===== config.mk =====
export PLATFORM = ihp-sg13g2
export DESIGN_NAME = apb_uart_csr
export DESIGN_NICKNAME = d
export VERILOG_FILES = /design/src/rtl/apb_uart_pkg.sv /design/src/rtl/apb_uart_isr.sv /design/src/rtl/apb_uart_csr.sv
export SDC_FILE = /design/constraint.sdc
export NUM_CORES = 1
export LEC_CHECK = 0
export BUFFER_PORTS_ARGS = -buffer_cell sg13g2_buf_2
export CAP_MARGIN = 20
export CORE_MARGIN = 25
export CORE_UTILIZATION = 50
export CTS_BUF_LIST = sg13g2_buf_8
export CTS_CLUSTER_DIAMETER = 80
export DETAILED_ROUTE_END_ITERATION = 12
export PLACE_DENSITY = 0.83
export SLEW_MARGIN = 20
export SYNTH_ARGS = -nofsm -noshare
export SYNTH_HDL_FRONTEND = slang
export SYNTH_SLANG_ARGS = --single-unit
export TNS_END_PERCENT = 30

===== constraint.sdc =====
create_clock -name clk -period 1.5 [get_ports clk]
set_input_delay 0.075 -clock clk [delete_from_list [all_inputs] [get_ports clk]]
set_output_delay 0.075 -clock clk [all_outputs]
set_load 0.01 [all_outputs]

===== src/rtl/apb_uart_pkg.sv =====
// Shared definitions for the APB UART register slave: register indices, reset values,
// bus FSM states and interrupt event bit positions.
package apb_uart_pkg;

  localparam logic [3:0] REG_MDR = 4'd0;
  localparam logic [3:0] REG_DLL = 4'd1;
  localparam logic [3:0] REG_DLH = 4'd2;
  localparam logic [3:0] REG_LCR = 4'd3;
  localparam logic [3:0] REG_IER = 4'd4;
  localparam logic [3:0] REG_FSR = 4'd5;
  localparam logic [3:0] REG_TBR = 4'd6;
  localparam logic [3:0] REG_RBR = 4'd7;
  localparam logic [3:0] REG_ISR = 4'd8;

  localparam logic [7:0] MDR_RST = 8'h00;
  localparam logic [7:0] DLL_RST = 8'h00;
  localparam logic [7:0] DLH_RST = 8'h00;
  localparam logic [7:0] LCR_RST = 8'h03;
  localparam logic [7:0] IER_RST = 8'h00;
  localparam logic [7:0] TBR_RST = 8'h00;
  localparam logic [7:0] ISR_RST = 8'h00;

  typedef enum logic [1:0] {IDLE, WAIT, DONE} apb_state_e;

  localparam int ISR_TX_EMPTY   = 0;
  localparam int ISR_RX_AVAIL   = 1;
  localparam int ISR_LINE_ERR   = 2;
  localparam int ISR_RX_TIMEOUT = 3;

  // Baud/line configuration registers are the privileged subset.
  function automatic logic is_cfg_reg(input logic [3:0] idx);
    return idx <= REG_LCR;
  endfunction

endpackage


===== src/rtl/apb_uart_isr.sv =====
// Sticky interrupt status register (set by event pulses, write-1-to-clear) with a
// registered, IER-masked interrupt output. Set wins over a simultaneous clear.
module apb_uart_isr
  import apb_uart_pkg::*;
#(
  parameter int NUM_EVT = 4
) (
  input  logic               clk,
  input  logic               rst,
  input  logic [NUM_EVT-1:0] evt,
  input  logic [NUM_EVT-1:0] clr,
  input  logic [NUM_EVT-1:0] ier,
  output logic [NUM_EVT-1:0] isr,
  output logic               irq
);

  always_ff @(posedge clk) begin
    if (rst) begin
      isr <= NUM_EVT'(ISR_RST);
      irq <= 1'b0;
    end else begin
      isr <= (isr & ~clr) | evt;
      irq <= |(isr & ier);
    end
  end

endmodule


===== src/rtl/apb_uart_csr.sv =====
// APB4 register slave for the UART: wait states, PSTRB[0] write gating, PSLVERR on bad
// accesses, W1C interrupt status. Optional privilege check enabled by APB_UART_PPROT_EN.
module apb_uart_csr
  import apb_uart_pkg::*;
#(
  parameter int ADDR_W      = 32,
  parameter int DATA_W      = 32,
  parameter int WAIT_CYCLES = 0,
  parameter int NUM_EVT     = 4
) (
  input  logic                clk,
  input  logic                rst,
  input  logic                PSEL,
  input  logic                PENABLE,
  input  logic                PWRITE,
  input  logic [ADDR_W-1:0]   PADDR,
  input  logic [DATA_W-1:0]   PWDATA,
  input  logic [DATA_W/8-1:0] PSTRB,
`ifdef APB_UART_PPROT_EN
  input  logic [2:0]          PPROT,
`endif
  output logic                PREADY,
  output logic                PSLVERR,
  output logic [DATA_W-1:0]   PRDATA,
  output logic [7:0]          MDR,
  output logic [7:0]          DLL,
  output logic [7:0]          DLH,
  output logic [7:0]          LCR,
  output logic [7:0]          IER,
  output logic [7:0]          TBR,
  output logic                tx_flag,
  output logic                rx_flag,
  input  logic [7:0]          FSR,
  input  logic [7:0]          RBR,
  input  logic [NUM_EVT-1:0]  evt,
  output logic                irq
);

  apb_state_e         state;
  logic [3:0]         wait_cnt;
  logic [3:0]         idx;
  logic               addr_err, wr_err, priv_err, acc_err;
  logic               enter_done, done_acc, commit;
  logic [7:0]         rd_byte;
  logic [NUM_EVT-1:0] isr, isr_clr;
  logic               unused_bits;

  assign idx      = PADDR[3:0];
  assign addr_err = (idx > REG_ISR) || ((PADDR >> 4) != '0);
  assign wr_err   = PWRITE && (idx == REG_FSR || idx == REG_RBR);
`ifdef APB_UART_PPROT_EN
  assign priv_err    = PWRITE && is_cfg_reg(idx) && !PPROT[0];
  assign unused_bits = ^{PSTRB, PWDATA, PPROT};
`else
  assign priv_err    = 1'b0;
  assign unused_bits = ^{PSTRB, PWDATA};
`endif
  assign acc_err = addr_err | wr_err | priv_err;

  always_comb begin
    rd_byte = '0;
    case (idx)
      REG_MDR: rd_byte = MDR;
      REG_DLL: rd_byte = DLL;
      REG_DLH: rd_byte = DLH;
      REG_LCR: rd_byte = LCR;
      REG_IER: rd_byte = IER;
      REG_FSR: rd_byte = FSR;
      REG_RBR: rd_byte = RBR;
      REG_ISR: rd_byte = 8'(isr);
      default: rd_byte = '0;
    endcase
  end

  assign enter_done = (state == IDLE && PSEL && !PENABLE && WAIT_CYCLES == 0) ||
                      (state == WAIT && PSEL && wait_cnt == 4'd0);
  assign done_acc   = (state == DONE) && PSEL && PENABLE;
  // Writes land on the edge leaving DONE, reusing the error decision the master saw.
  assign commit     = done_acc && PWRITE && PSTRB[0] && !PSLVERR;

  always_ff @(posedge clk) begin
    if (rst) begin
      state    <= IDLE;
      wait_cnt <= '0;
      PREADY   <= 1'b0;
      PSLVERR  <= 1'b0;
      PRDATA   <= '0;
    end else begin
      case (state)
        IDLE: if (PSEL && !PENABLE) begin
          if (WAIT_CYCLES == 0) begin
            state <= DONE;
          end else begin
            state    <= WAIT;
            wait_cnt <= 4'(WAIT_CYCLES - 1);
          end
        end
        WAIT: begin
          if (!PSEL)                 state    <= IDLE;
          else if (wait_cnt == 4'd0) state    <= DONE;
          else                       wait_cnt <= wait_cnt - 4'd1;
        end
        DONE:    state <= IDLE;
        default: state <= IDLE;
      endcase
      PREADY <= enter_done;
      if (enter_done) begin
        PSLVERR <= acc_err;
        PRDATA  <= (acc_err || PWRITE) ? '0 : DATA_W'(rd_byte);
      end else if (state == DONE) begin
        PSLVERR <= 1'b0;
        PRDATA  <= '0;
      end
    end
  end

  always_ff @(posedge clk) begin
    if (rst) begin
      MDR     <= MDR_RST;
      DLL     <= DLL_RST;
      DLH     <= DLH_RST;
      LCR     <= LCR_RST;
      IER     <= IER_RST;
      TBR     <= TBR_RST;
      tx_flag <= 1'b0;
      rx_flag <= 1'b0;
    end else begin
      tx_flag <= commit && idx == REG_TBR;
      rx_flag <= done_acc && !PWRITE && !PSLVERR && idx == REG_RBR;
      if (commit) begin
        case (idx)
          REG_MDR: MDR <= PWDATA[7:0];
          REG_DLL: DLL <= PWDATA[7:0];
          REG_DLH: DLH <= PWDATA[7:0];
          REG_LCR: LCR <= PWDATA[7:0];
          REG_IER: IER <= PWDATA[7:0];
          REG_TBR: TBR <= PWDATA[7:0];
          default: ;
        endcase
      end
    end
  end

  assign isr_clr = (commit && idx == REG_ISR) ? PWDATA[NUM_EVT-1:0] : '0;

  apb_uart_isr #(.NUM_EVT(NUM_EVT)) u_isr (
    .clk (clk),
    .rst (rst),
    .evt (evt),
    .clr (isr_clr),
    .ier (IER[NUM_EVT-1:0]),
    .isr (isr),
    .irq (irq)
  );

endmodule

# == After elaboration in Yosys (flattened, before gate mapping) ==
# Index checks and enable logic that the tools add are counted.
# word_totals
wordCells,83
input_bits,93
out_inout_bits,85
regBits,95
# classes
n_addsub,1
n_eq_ne,12
muxes,11
reduce_logical,37
magnitude_cmp,1
bitwise,6
# ops
cell,count
$mux 32,2
$pmux 8 s8,1
$reduce_bool 32->1,1
$eq 4x3->1 const B,4
$logic_and 1x1->1,16
$reduce_and 2->1,7
$and 4x4->4,2
$eq 4x2->1 const B,2
$logic_not 4->1,2
$mux 8,1
$mux 2,3
$eq 4x1->1 const B,1
$eq 4x4->1 const B,1
$gt 4x4->1 const B,1
$logic_or 1x1->1,4
$mux 4,1
$not 4->4,1
$or 4x4->4,1
$pmux 2 s2,1
$reduce_or 4->1,1
$sub 4x1->4 const B,1
$logic_not 1->1,3
$ne 3x2->1 const B,1
$reduce_and 3->1,1
8 further kinds,9

# == Longest topological paths before layout ==
# Gate-level depths: netlist of run 1.
# logic_depth
depth_word,11
depth_mapped,7

# == Cells and area by module ==
# From an unflattened synthesis of run 1, not the netlist that was laid out.
# unflattened
hier_cells,435
area_unflattened_um2,6936.1
# by_module_without_submodules
mod,cells_per_inst,area_per_inst_um2,instances
apb_uart_csr,414,6558.8,1
apb_uart_isr,21,377.3,1

# == Worst setup path before layout of run 1 ==
# No wires, ideal clock.
# synth_path
path_kind,register -> register
startpoint,reg PSLVERR
endpoint,reg LCR[1]
setup_slack_ns,0.337
arrival_ns,1.044
n_path_buf,1
setup_ns,0.119
path_stages_with_launch,7
synth_period_minus_slack_ns,1.163
path_cell_list,dfrbpq_1 nand2b_1 nor4_2 and3_1 buf_8 mux2_1 or2_1
# synth_via
elab_chain_cells,3
# synth_lines
element,line_no,text
"start, declared",apb_uart_csr.sv:23,"output logic PSLVERR,"
"start signal, assigned",apb_uart_csr.sv:108,PSLVERR <= acc_err;
$logic_not 1->1,apb_uart_csr.sv:79,assign commit = done_acc && PWRITE && PSTRB[0] && !PSLVERR;
$logic_and 1x1->1,apb_uart_csr.sv:79,
$reduce_and 2->1 (no source line),--,
"end signal, assigned",apb_uart_csr.sv:135,REG_LCR: LCR <= PWDATA[7:0];
"end, declared",apb_uart_csr.sv:28,"output logic [7:0] LCR,"
# Every way passes these cells.
# A chain may end at the register's enable or synchronous reset.

# == Worst setup path after layout of run 1 ==
# layout_path
startpoint,reg state[1]
endpoint,reg MDR[7]
# layout_via
elab_chain_cells,7
# layout_lines
element,line_no,text
"start, declared",apb_uart_csr.sv:39,apb_state_e state;
"start signal, assigned",apb_uart_csr.sv:83,state <= IDLE;
"start signal, assigned",apb_uart_csr.sv:92,state <= DONE;
"start signal, assigned",apb_uart_csr.sv:94,state <= WAIT;
$eq 2x2->1,apb_uart_csr.sv:77,assign done_acc = (state == DONE) && PSEL && PENABLE;
$logic_and 1x1->1 (2 in a row),apb_uart_csr.sv:77,
$logic_and 1x1->1 (3 in a row),apb_uart_csr.sv:79,
$reduce_and 2->1 (no source line),--,
"end signal, assigned",apb_uart_csr.sv:132,REG_MDR: MDR <= PWDATA[7:0];
"end, declared",apb_uart_csr.sv:25,"output logic [7:0] MDR,"
# Every way passes these cells.

==> flow_metrics.py, run 1 <==
metrics = {
    "clock_network": {
        "htree_levels": 4,
        "cts.clk_slew.worst_paths_ns": 0.03,
        "clk_path_buf_depth": 2,
        "cts_sinks": 66,
        "clock_latency_ns": 0.22,
        "cts_root_buf": "buf_8",
        "cts_made_buffers": 17,
        "tritoncts": "built",
    },
    "power_and_ir_drop": {
        "power-per-cell-area_mw_per_mm2": 456,
        "static-leakage-power_nw": 318,
        "maximum_vdd_ir_drop_v": 0.00457,
    },
    "worst_hold_path": {
        "min-delay-path-class": "in2reg",
    },
    "synth": {
        "dominantRegCellSynth": "dfrbpq_1",
        "synth.yosys.warnings": 1,
        "synthTopCellsByCount": "66 x dfrbpq_1, 56 x mux2_1, 50 x nor2b_1",
        "synth_most_common_cell": "dfrbpq_1",
        "synth_largest_area_cell": "dfrbpq_1",
        "synth_seq_cells": 66,
        "synth.avg_cell_area_sq_um": 18.0,
        "synth_cell_type_count": 30,
        "synthesis.area_sq_mm": 0.00662,
        "synth_area_leaders": "dfrbpq_1 49%, mux2_1 15%, nor2b_1 6.9%",
        "synthesis.instances": 367,
        "synth-seq-area-share": 0.489,
        "synth_top_cell_area_share": 0.489,
    },
    "layout": {
        "nNetsFinal": 685,
        "areaGrowthSynthToFinish_pct": 32.7,
        "final_instance_area_sq_mm": 0.00879,
        "antennaDiodeCount": 0,
        "final_cells": 604,
        "drive_gt1_frac": 0.258,
        "multiInputGateArea_sq_mm": 0.00296,
        "layout.filler_cells": 614,
        "register_area_sq_mm": 0.00323,
    },
    "critical_path": {
        "slowest_stage": "nor4_2",
        "critical_path.max_stage_delay_ns": 0.23,
        "timing.critical_path.required_ns": 1.60,
        "timing.critical_path.fanout_max": 8,
        "cp-end-kind": "register",
        "crit_path_cell_trace": "nand2b_1, nor4_2, buf_1, nand2_2, mux2_1, nor2b_1",
        "startpoint_type_of_the_worst_setup_path": "register",
        "path_delay_family": "simple AND/OR/NAND/NOR gates",
        "crit_buf_inv": 1,
        "crit_type": "reg2reg",
        "crit_arrival_ns": 1.48,
    },
    "timing": {
        "period_minus_slack_ns": 1.38,
        "pins_over_their_fanout_limit": 1,
        "final-hold-violation-count": 0,
        "rsz0062_at_grt": "true",
        "post-route-period-util": 0.921,
        "worst_slew_margin_rel": 0.885,
        "final-setup-viol-count": 0,
        "worstMarginPinSlew_ns": 0.288,
        "fin_worst_skew_ns": 0.00452,
        "fin_ws_ns": 0.119,
        "fmax_mhz": 724,
        "timing.final.max_slew_violations": 0,
    },
    "grt": {
        "grt_antenna_before_repair": 0,
        "grt_pass1_vias": 3293,
        "grt_start_max_net_pins": 17,
        "sum_of_overflow_across_all_layers_after_global_routing": 0,
        "grt_first_pass_wirelength_mm": 24.4,
        "grt.total_usage": 0.0844,
    },
    "drt": {
        "drt_first_iter_violations": 263,
        "route.detailed.wl_per_inst_um": 28.9,
        "dr.pass1.iters": 4,
        "routed_wl_mm": 17.5,
        "post_drt_via_cell_ratio": 5.54,
        "routed-via-count": 3344,
        "remaining_drc_errors": 0,
        "drt.antenna.violating_nets": 0,
    },
    "place": {
        "gp_congestion": 0.584,
        "port_buffers": 126,
        "place.detailed.hpwl_mm": 14.4,
        "numPlacedInstances": 567,
        "dpl_cell_area_sq_mm": 0.00824,
        "dpl_worst_slack_ns": 0.0284,
    },
    "floorplan": {
        "core_area_sq_mm": 0.0130,
        "start_util": 0.511,
        "tap_cells": 0,
        "rows": 30,
        "die_outline_width_um": 165,
        "floorplan.die_area_sq_mm": 0.0272,
        "die_height_um": 165,
        "ioPinCount": 178,
    },
    "run_status": {
        "violations": "max-fanout violations",
        "status": "finished with violations",
    },
    "flow_run": {
        "max_cap_violations": 0,
    },
}
==> state kept, by name, summed over array words and instances (netlist names), 4 cells and up <==
signal     flops
DLH            8
DLL            8
IER            8
LCR            8
MDR            8
PRDATA         8
TBR            8
u_isr.isr      4
==> worst register-to-register path, stage by stage (launching register included) <==
cell and delay, ns:
dfrbpq_1 0.21, nand2b_1 0.13, nor4_2 0.23, buf_1 0.20
nand2_2 0.21, mux2_1 0.19, nor2b_1 0.10
==> cells by family after synthesis <==
kind of cell | Yosys count | share of synthesized area
AO/OA/AOI/OAI | 46 | 0.0764
buffers and inverters | 47 | 0.0614
flip-flops | 66 | 0.489
multiplexers | 58 | 0.165
other | 2 | 0.00219
AND/OR/NAND/NOR | 148 | 0.206
==> layer usage <==
| layer | routed length, um | GRT usage | up-vias |
|---|---|---|---|
| Metal1 | - | - | 1706 |
| Metal2 | 8800 | 0.214 | 1515 |
| Metal3 | 7700 | 0.131 | 123 |
| Metal4 | 973 | 0.00305 | 0 |
| Metal5 | 0 | 0 | - |
==> stage by stage <==
step | hold slack, ns | power, W | TNS [ns] | utilization
floorplan | 0.170 | 0.00255 | 0 | -
global placement | 0.240 | 0.00264 | 0 | 0.636
detailed placement | 0.237 | 0.00264 | 0 | 0.636
CTS | 0.000360 | 0.00402 | 0 | 0.674
global route | 0.00278 | 0.00414 | -0.00596 | 0.678
finish | 0.0169 | 0.00401 | 0 | 0.678
==> power breakdown <==
group	switching, W	internal [W]
sequential	0.00000644	0.00239
clock	0.000523	0.000851
combinational	0.000143	0.000101
==> area by class of cell <==
type                            count  share of cell area
Tie cell                           90              0.0743
Clock inverter                     14             0.00867
Timing Repair Buffer              164               0.165
Sequential cell                    66               0.368
Inverter                            1            0.000620
Multi-Input combinational cell    252               0.337
Clock buffer                       17              0.0456
==> path summary, 6_finish.rpt <==
| path | startpoint | to | slack [ns] | depth (start not counted) |
|---|---|---|---|---|
| hold reg to reg | PRDATA[5] | PRDATA[5] | 0.30 | 2 |
| hold / removal | evt[0] | u_isr.isr[0] | 0.02 | 3 |
| setup reg to reg | state[1] | MDR[7] | 0.12 | 6 |
| setup / recovery | state[1] | MDR[7] | 0.12 | 6 |
==> cells in the final DEF (no fill, tap or decap) <==
| cell type | n |
|---|---|
| a21oi_1 | 17 |
| a221oi_1 | 12 |
| a22oi_1 | 13 |
| and2_1 | 7 |
| and3_1 | 3 |
| buf_1 | 31 |
| buf_2 | 130 |
| buf_4 | 1 |
| buf_8 | 17 |
| dfrbpq_1 | 66 |
| dlygate4sd3_1 | 2 |
| inv_1 | 15 |
| mux2_1 | 56 |
| mux4_1 | 2 |
| nand2_1 | 22 |
| nand2_2 | 3 |
| nand2b_1 | 3 |
| nand3_1 | 15 |
| nand3b_1 | 3 |
| nand4_1 | 6 |
| nor2_1 | 15 |
| nor2b_1 | 50 |
| nor2b_2 | 1 |
| nor3_1 | 4 |
| nor3_2 | 3 |
| nor4_1 | 8 |
| nor4_2 | 1 |
| o21ai_1 | 4 |
| or2_1 | 4 |
| tiehi | 66 |
| tielo | 24 |
==> repair_timing <==
action / CTS / global route
gates resized for setup: 0 / 1
setup buffers: 0 / 4
endpoints found under the hold margin: 1 / 1
setup endpoints to repair: 0 / 9
hold buffers: 1 / 1
(Power assumes the default switching activity.)
==> inputs of run 2 (changes only) <==
--- a/config.mk
+++ b/config.mk
@@ -13,6 +13,7 @@
 export CTS_CLUSTER_DIAMETER = 80
 export DETAILED_ROUTE_END_ITERATION = 12
 export PLACE_DENSITY = 0.83
+export REMOVE_ABC_BUFFERS = 1
 export SLEW_MARGIN = 20
 export SYNTH_ARGS = -nofsm -noshare
 export SYNTH_HDL_FRONTEND = slang
==> constraint.sdc (replaced) <==
create_clock -name clk -period 1.5 [get_ports clk]
set_input_delay 0.15 -clock clk [delete_from_list [all_inputs] [get_ports clk]]
set_output_delay 0.15 -clock clk [all_outputs]
set_load 0.01 [all_outputs]
==> run 2 against run 1 <==
Net effect: the flow still finishes with violations (max-fanout violations); flip-flop and latch count did not move; critical path type unchanged; cell area is 0.60% lower; combinational power rose by 2%; final cell count fell by 0.99%; global-route usage up 0.34 points.
==> flow_metrics.py, run 2 (synthesis gave the netlist of run 1 again) <==
metrics = {
    "timing": {
        "pins_over_their_fanout_limit": 1,
        "final-hold-violation-count": 0,
        "fin_worst_skew_ns": 0.00895,
        "timing.final.max_slew_violations": 0,
        "fmax_mhz": 726,
        "worst_slew_margin_rel": 0.881,
        "post-route-period-util": 0.919,
        "final-setup-viol-count": 0,
        "timing.hold.ws_ns": 0.0852,
        "period_minus_slack_ns": 1.38,
        "rsz0062_at_grt": "false",
        "worstMarginPinSlew_ns": 0.299,
    },
    "place": {
        "place.detailed.hpwl_mm": 14.7,
        "dpl_cell_area_sq_mm": 0.00826,
        "gp_congestion": 0.601,
        "port_buffers": 126,
    },
    "drt": {
        "wl_metal4_um": 768,
        "dr.pass1.iters": 4,
        "route.detailed.wl_per_inst_um": 29.7,
        "routed-via-count": 3326,
        "remaining_drc_errors": 0,
        "drt_first_iter_violations": 267,
        "post_drt_via_cell_ratio": 5.56,
        "detail_route.wirelength.metal2_mm": 9.10,
        "metal3RoutedLength_mm": 7.88,
        "routed_wl_mm": 17.8,
        "drt.antenna.violating_nets": 0,
    },
    "clock_network": {
        "clock_latency_ns": 0.23,
        "htree_levels": 4,
        "clk_path_buf_depth": 2,
        "ctsResizeCount": 0,
        "post_cts_hold_buffer_count": 0,
        "cts_root_buf": "buf_8",
        "cts_made_buffers": 17,
        "cts_sinks": 66,
        "tritoncts": "built",
        "post-cts-setup-buffers": 0,
        "cts.clk_slew.worst_paths_ns": 0.03,
    },
    "critical_path": {
        "startpoint_type_of_the_worst_setup_path": "register",
        "cp-end-kind": "register",
        "startpoint_of_the_worst_register_to_register_path": "PSLVERR",
        "timing.critical_path.fanout_max": 6,
        "startpoint": "PSLVERR",
        "timing.critical_path.required_ns": 1.60,
        "regToRegSetupSlack_ns": 0.12,
        "crit_type": "reg2reg",
        "crit_arrival_ns": 1.48,
    },
    "run_status": {
        "violations": "max-fanout violations",
        "status": "finished with violations",
    },
    "layout": {
        "register_area_sq_mm": 0.00323,
        "antennaDiodeCount": 0,
        "nNetsFinal": 679,
        "drive_gt1_frac": 0.261,
        "multiInputGateArea_sq_mm": 0.00296,
        "areaGrowthSynthToFinish_pct": 31.9,
        "layout_commonest_cell": "buf_2",
        "final_instance_area_sq_mm": 0.00873,
        "layout.filler_cells": 631,
        "final_cell_mix": "130 x buf_2, 66 x dfrbpq_1, 66 x tiehi",
    },
    "floorplan": {
        "tap_cells": 0,
        "die_outline_width_um": 165,
        "rows": 30,
        "start_util": 0.511,
        "ioPinCount": 178,
        "die_height_um": 165,
        "floorplan.die_area_sq_mm": 0.0272,
        "core_area_sq_mm": 0.0130,
    },
    "power_and_ir_drop": {
        "power-per-cell-area_mw_per_mm2": 460,
        "power_w": 0.00402,
        "maximum_vdd_ir_drop_v": 0.00644,
        "static-leakage-power_nw": 317,
    },
    "flow_run": {
        "max_cap_violations": 0,
    },
    "grt": {
        "global_route.usage.metal2": 0.231,
        "grt.metal3_usage": 0.132,
        "grt_start_max_net_pins": 17,
        "sum_of_overflow_across_all_layers_after_global_routing": 0,
        "globalRoute.busiestLayer": "Metal2",
        "grt_pass1_vias": 3398,
        "grt.total_usage": 0.0879,
        "metal4_usage": 0,
        "grt_antenna_before_repair": 0,
        "grt_first_pass_wirelength_mm": 25.8,
    },
    "worst_hold_path": {
        "min_from": "evt[0]",
        "min-delay-path-class": "in2reg",
    },
}
## run 2: path summary, 6_finish.rpt
check,end,depth (start not counted)
worst max-delay path,IER[4],6
worst min-delay path,u_isr.isr[0],3
worst max register to register,IER[4],6
worst min register to register,PRDATA[5],2
## run 2: layout make-up
cell class | count | share of cell area
Sequential cell | 66 | 0.370
Multi-Input combinational cell | 252 | 0.339
Timing Repair Buffer | 158 | 0.160
Tie cell | 90 | 0.0748
Clock buffer | 17 | 0.0459
Clock inverter | 14 | 0.00873
Inverter | 1 | 0.000623
## run 2: per-stage QoR
stage               cells  setup TNS [ns]  setup WS, ns   util
finish                598               0         0.122  0.674
global route          598               0        0.0180  0.674
CTS                   598               0         0.129  0.674
detailed placement    567               0         0.114  0.637
global placement      567               0         0.152  0.637
floorplan             409          -0.406       -0.0508      -
## run 2: worst max-delay path: stages, from the launching register on
cell and delay (ns):
dfrbpq_1 0.19, nand2b_1 0.15, nor3_2 0.25, nand3_1 0.20, buf_1 0.19, mux2_1 0.17
nor2b_1 0.10
## run 2: power by group
group	internal, W	total [W]	switching (W)
combinational	0.0000998	0.000248	0.000148
sequential	0.00239	0.00239	0.00000555
clock	0.000851	0.00138	0.000527
## run 2: per-layer routing
layer / up-vias / part of all wire
Metal5: - / 0
Metal4: 0 / 0.043
Metal3: 131 / 0.44
Metal2: 1500 / 0.51
Metal1: 1695 / -
==> inputs of run 3 (changes only) <==
--- a/config.mk
+++ b/config.mk
@@ -13,7 +13,6 @@
 export CTS_CLUSTER_DIAMETER = 80
 export DETAILED_ROUTE_END_ITERATION = 12
 export PLACE_DENSITY = 0.83
-export REMOVE_ABC_BUFFERS = 1
 export SLEW_MARGIN = 20
 export SYNTH_ARGS = -nofsm -noshare
 export SYNTH_HDL_FRONTEND = slang
==> run 3 against run 2 <==
Net effect: the flow still finishes with violations (max-fanout violations); hold slack improved by 0.0057 ns; non-clock buffer count rose by 5; critical path depth is 1 lower; final cell count rose by 0.84%; via count down 0.84%; largest cell class unchanged.
==> flow_metrics.py, run 3 (synthesis gave the netlist of run 1 again) <==
metrics = {
    "power_and_ir_drop": {
        "static-leakage-power_nw": 319,
        "maximum_vdd_ir_drop_v": 0.00942,
        "power-per-cell-area_mw_per_mm2": 456,
    },
    "grt": {
        "grt_first_pass_wirelength_mm": 25.0,
        "globalRoute.busiestLayer": "Metal2",
        "global_route.usage.metal2": 0.221,
        "metal4_usage": 0.00203,
        "grt_pass1_vias": 3396,
        "grt.total_usage": 0.0858,
        "grt.metal3_usage": 0.131,
        "sum_of_overflow_across_all_layers_after_global_routing": 0,
        "grt_start_max_net_pins": 17,
        "grt_antenna_before_repair": 0,
    },
    "timing": {
        "final-setup-viol-count": 0,
        "timing.final.max_slew_violations": 0,
        "tns_ns": 0,
        "worst_slew_margin_rel": 0.888,
        "rsz0062_at_grt": "false",
        "pins_over_their_fanout_limit": 1,
        "fin_worst_skew_ns": 0.00496,
        "fmax_mhz": 716,
        "post-route-period-util": 0.931,
        "final-hold-violation-count": 0,
        "period_minus_slack_ns": 1.40,
        "timing.hold.ws_ns": 0.0910,
        "worstMarginPinSlew_ns": 0.280,
    },
    "layout": {
        "drive_gt1_frac": 0.259,
        "layout_commonest_cell": "buf_2",
        "areaGrowthSynthToFinish_pct": 32.5,
        "antennaDiodeCount": 0,
        "nNetsFinal": 684,
        "final_cell_mix": "130 x buf_2, 66 x dfrbpq_1, 66 x tiehi",
    },
    "worst_hold_path": {
        "min-delay-path-class": "in2reg",
        "min_from": "evt[1]",
        "min_path_cells": 3,
        "hold_end": "u_isr.isr[1]",
    },
    "critical_path": {
        "crit_path_cell_trace": "nand2b_1, nor4_2, and3_1, mux2_1, or2_1",
        "timing.critical_path.required_ns": 1.61,
        "startpoint_type_of_the_worst_setup_path": "register",
        "cp-end-kind": "register",
        "regToRegSetupSlack_ns": 0.10,
        "timing.critical_path.fanout_max": 8,
        "timing.reg2reg.worst_path_depth": 5,
        "crit_arrival_ns": 1.50,
        "startpoint_of_the_worst_register_to_register_path": "state[1]",
        "slowest_stage": "and3_1",
        "worstReg2RegEnd": "LCR[1]",
        "crit_type": "reg2reg",
        "critical_path.max_stage_delay_ns": 0.36,
    },
    "drt": {
        "drt.antenna.violating_nets": 0,
        "post_drt_via_cell_ratio": 5.47,
        "remaining_drc_errors": 0,
        "routed-via-count": 3298,
        "drt_first_iter_violations": 265,
        "dr.pass1.iters": 4,
        "routed_wl_mm": 17.4,
        "route.detailed.wl_per_inst_um": 28.9,
    },
    "clock_network": {
        "post_cts_hold_buffer_count": 0,
        "cts_made_buffers": 17,
        "clk_path_buf_depth": 2,
        "cts_root_buf": "buf_8",
        "tritoncts": "built",
        "clock_latency_ns": 0.22,
        "cts.clk_slew.worst_paths_ns": 0.03,
        "cts_sinks": 66,
        "htree_levels": 4,
    },
    "floorplan": {
        "ioPinCount": 178,
        "die_outline_width_um": 165,
        "core_area_sq_mm": 0.0130,
        "tap_cells": 0,
        "start_util": 0.511,
        "floorplan.die_area_sq_mm": 0.0272,
        "die_height_um": 165,
        "rows": 30,
    },
    "place": {
        "port_buffers": 126,
        "gp_congestion": 0.585,
        "place.detailed.hpwl_mm": 14.5,
    },
    "flow_run": {
        "max_cap_violations": 0,
    },
    "run_status": {
        "status": "finished with violations",
        "violations": "max-fanout violations",
    },
}
==> run 3: cell types whose count changed in the layout (fill, tap and decap cells not counted), sizes merged <==
cell,before,now
buf,175,180
==> run 3: through the flow <==
stage	utilization	area [sq um]	total power, W	instances	setup WS, ns
after global placement	0.637	8250	0.00264	569	0.0603
after CTS	0.674	8730	0.00401	600	0.0362
after floorplan	-	7260	0.00255	455	0.337
after detailed placement	0.637	8250	0.00264	569	0.0480
after global routing	0.677	8770	0.00413	603	0.0325
final	0.677	8770	0.00400	603	0.104
==> run 3: worst max path at each step <==
| stage | startpoint | end | depth (start not counted) |
|---|---|---|---|
| 2_1_floorplan | PSLVERR | LCR[1] | 6 |
| 3_3_place_gp | PENABLE | TBR[1] | 7 |
| 3_5_place_dp | state[1] | TBR[0] | 6 |
| 4_1_cts | state[1] | TBR[0] | 6 |
| 5_1_grt | state[1] | TBR[1] | 7 |
| 6_report | state[1] | LCR[1] | 5 |
==> run 3: final cells by class <==
type	instances	area, sq um
multi-input cells	252	2960
repair buffers	163	1440
clock buffers	17	401
fillers	611	4190
inverters	1	5.44
clock inverters	14	76.2
flip-flops and latches	66	3230
tie cells	90	653
==> run 3: repair_timing <==
action                                  4_1_cts  5_1_grt
endpoints found under the setup margin        0       12
setup buffers                                 0        3
resized for setup                             0        2
==> run 3: power breakdown <==
| part | total (W) | internal [W] | switching, W |
|---|---|---|---|
| logic | 0.000241 | 0.0000983 | 0.000143 |
| registers | 0.00239 | 0.00239 | 0.00000616 |
| clock network | 0.00137 | 0.000851 | 0.000518 |
| total | 0.00400 | 0.00334 | 0.000667 |
==> run 3: critical path: cells and delay by family (launching register included) <==
kind | cells | cell delay [ns]
simple gates | 4 | 0.85
mux | 1 | 0.22
flops | 1 | 0.21
==> run 3: layer usage <==
metal   vias up  routed length, um
Metal1     1704                  -
Metal2     1487               8950
Metal3      105               7650
Metal4        2                825
Metal5        -                 26
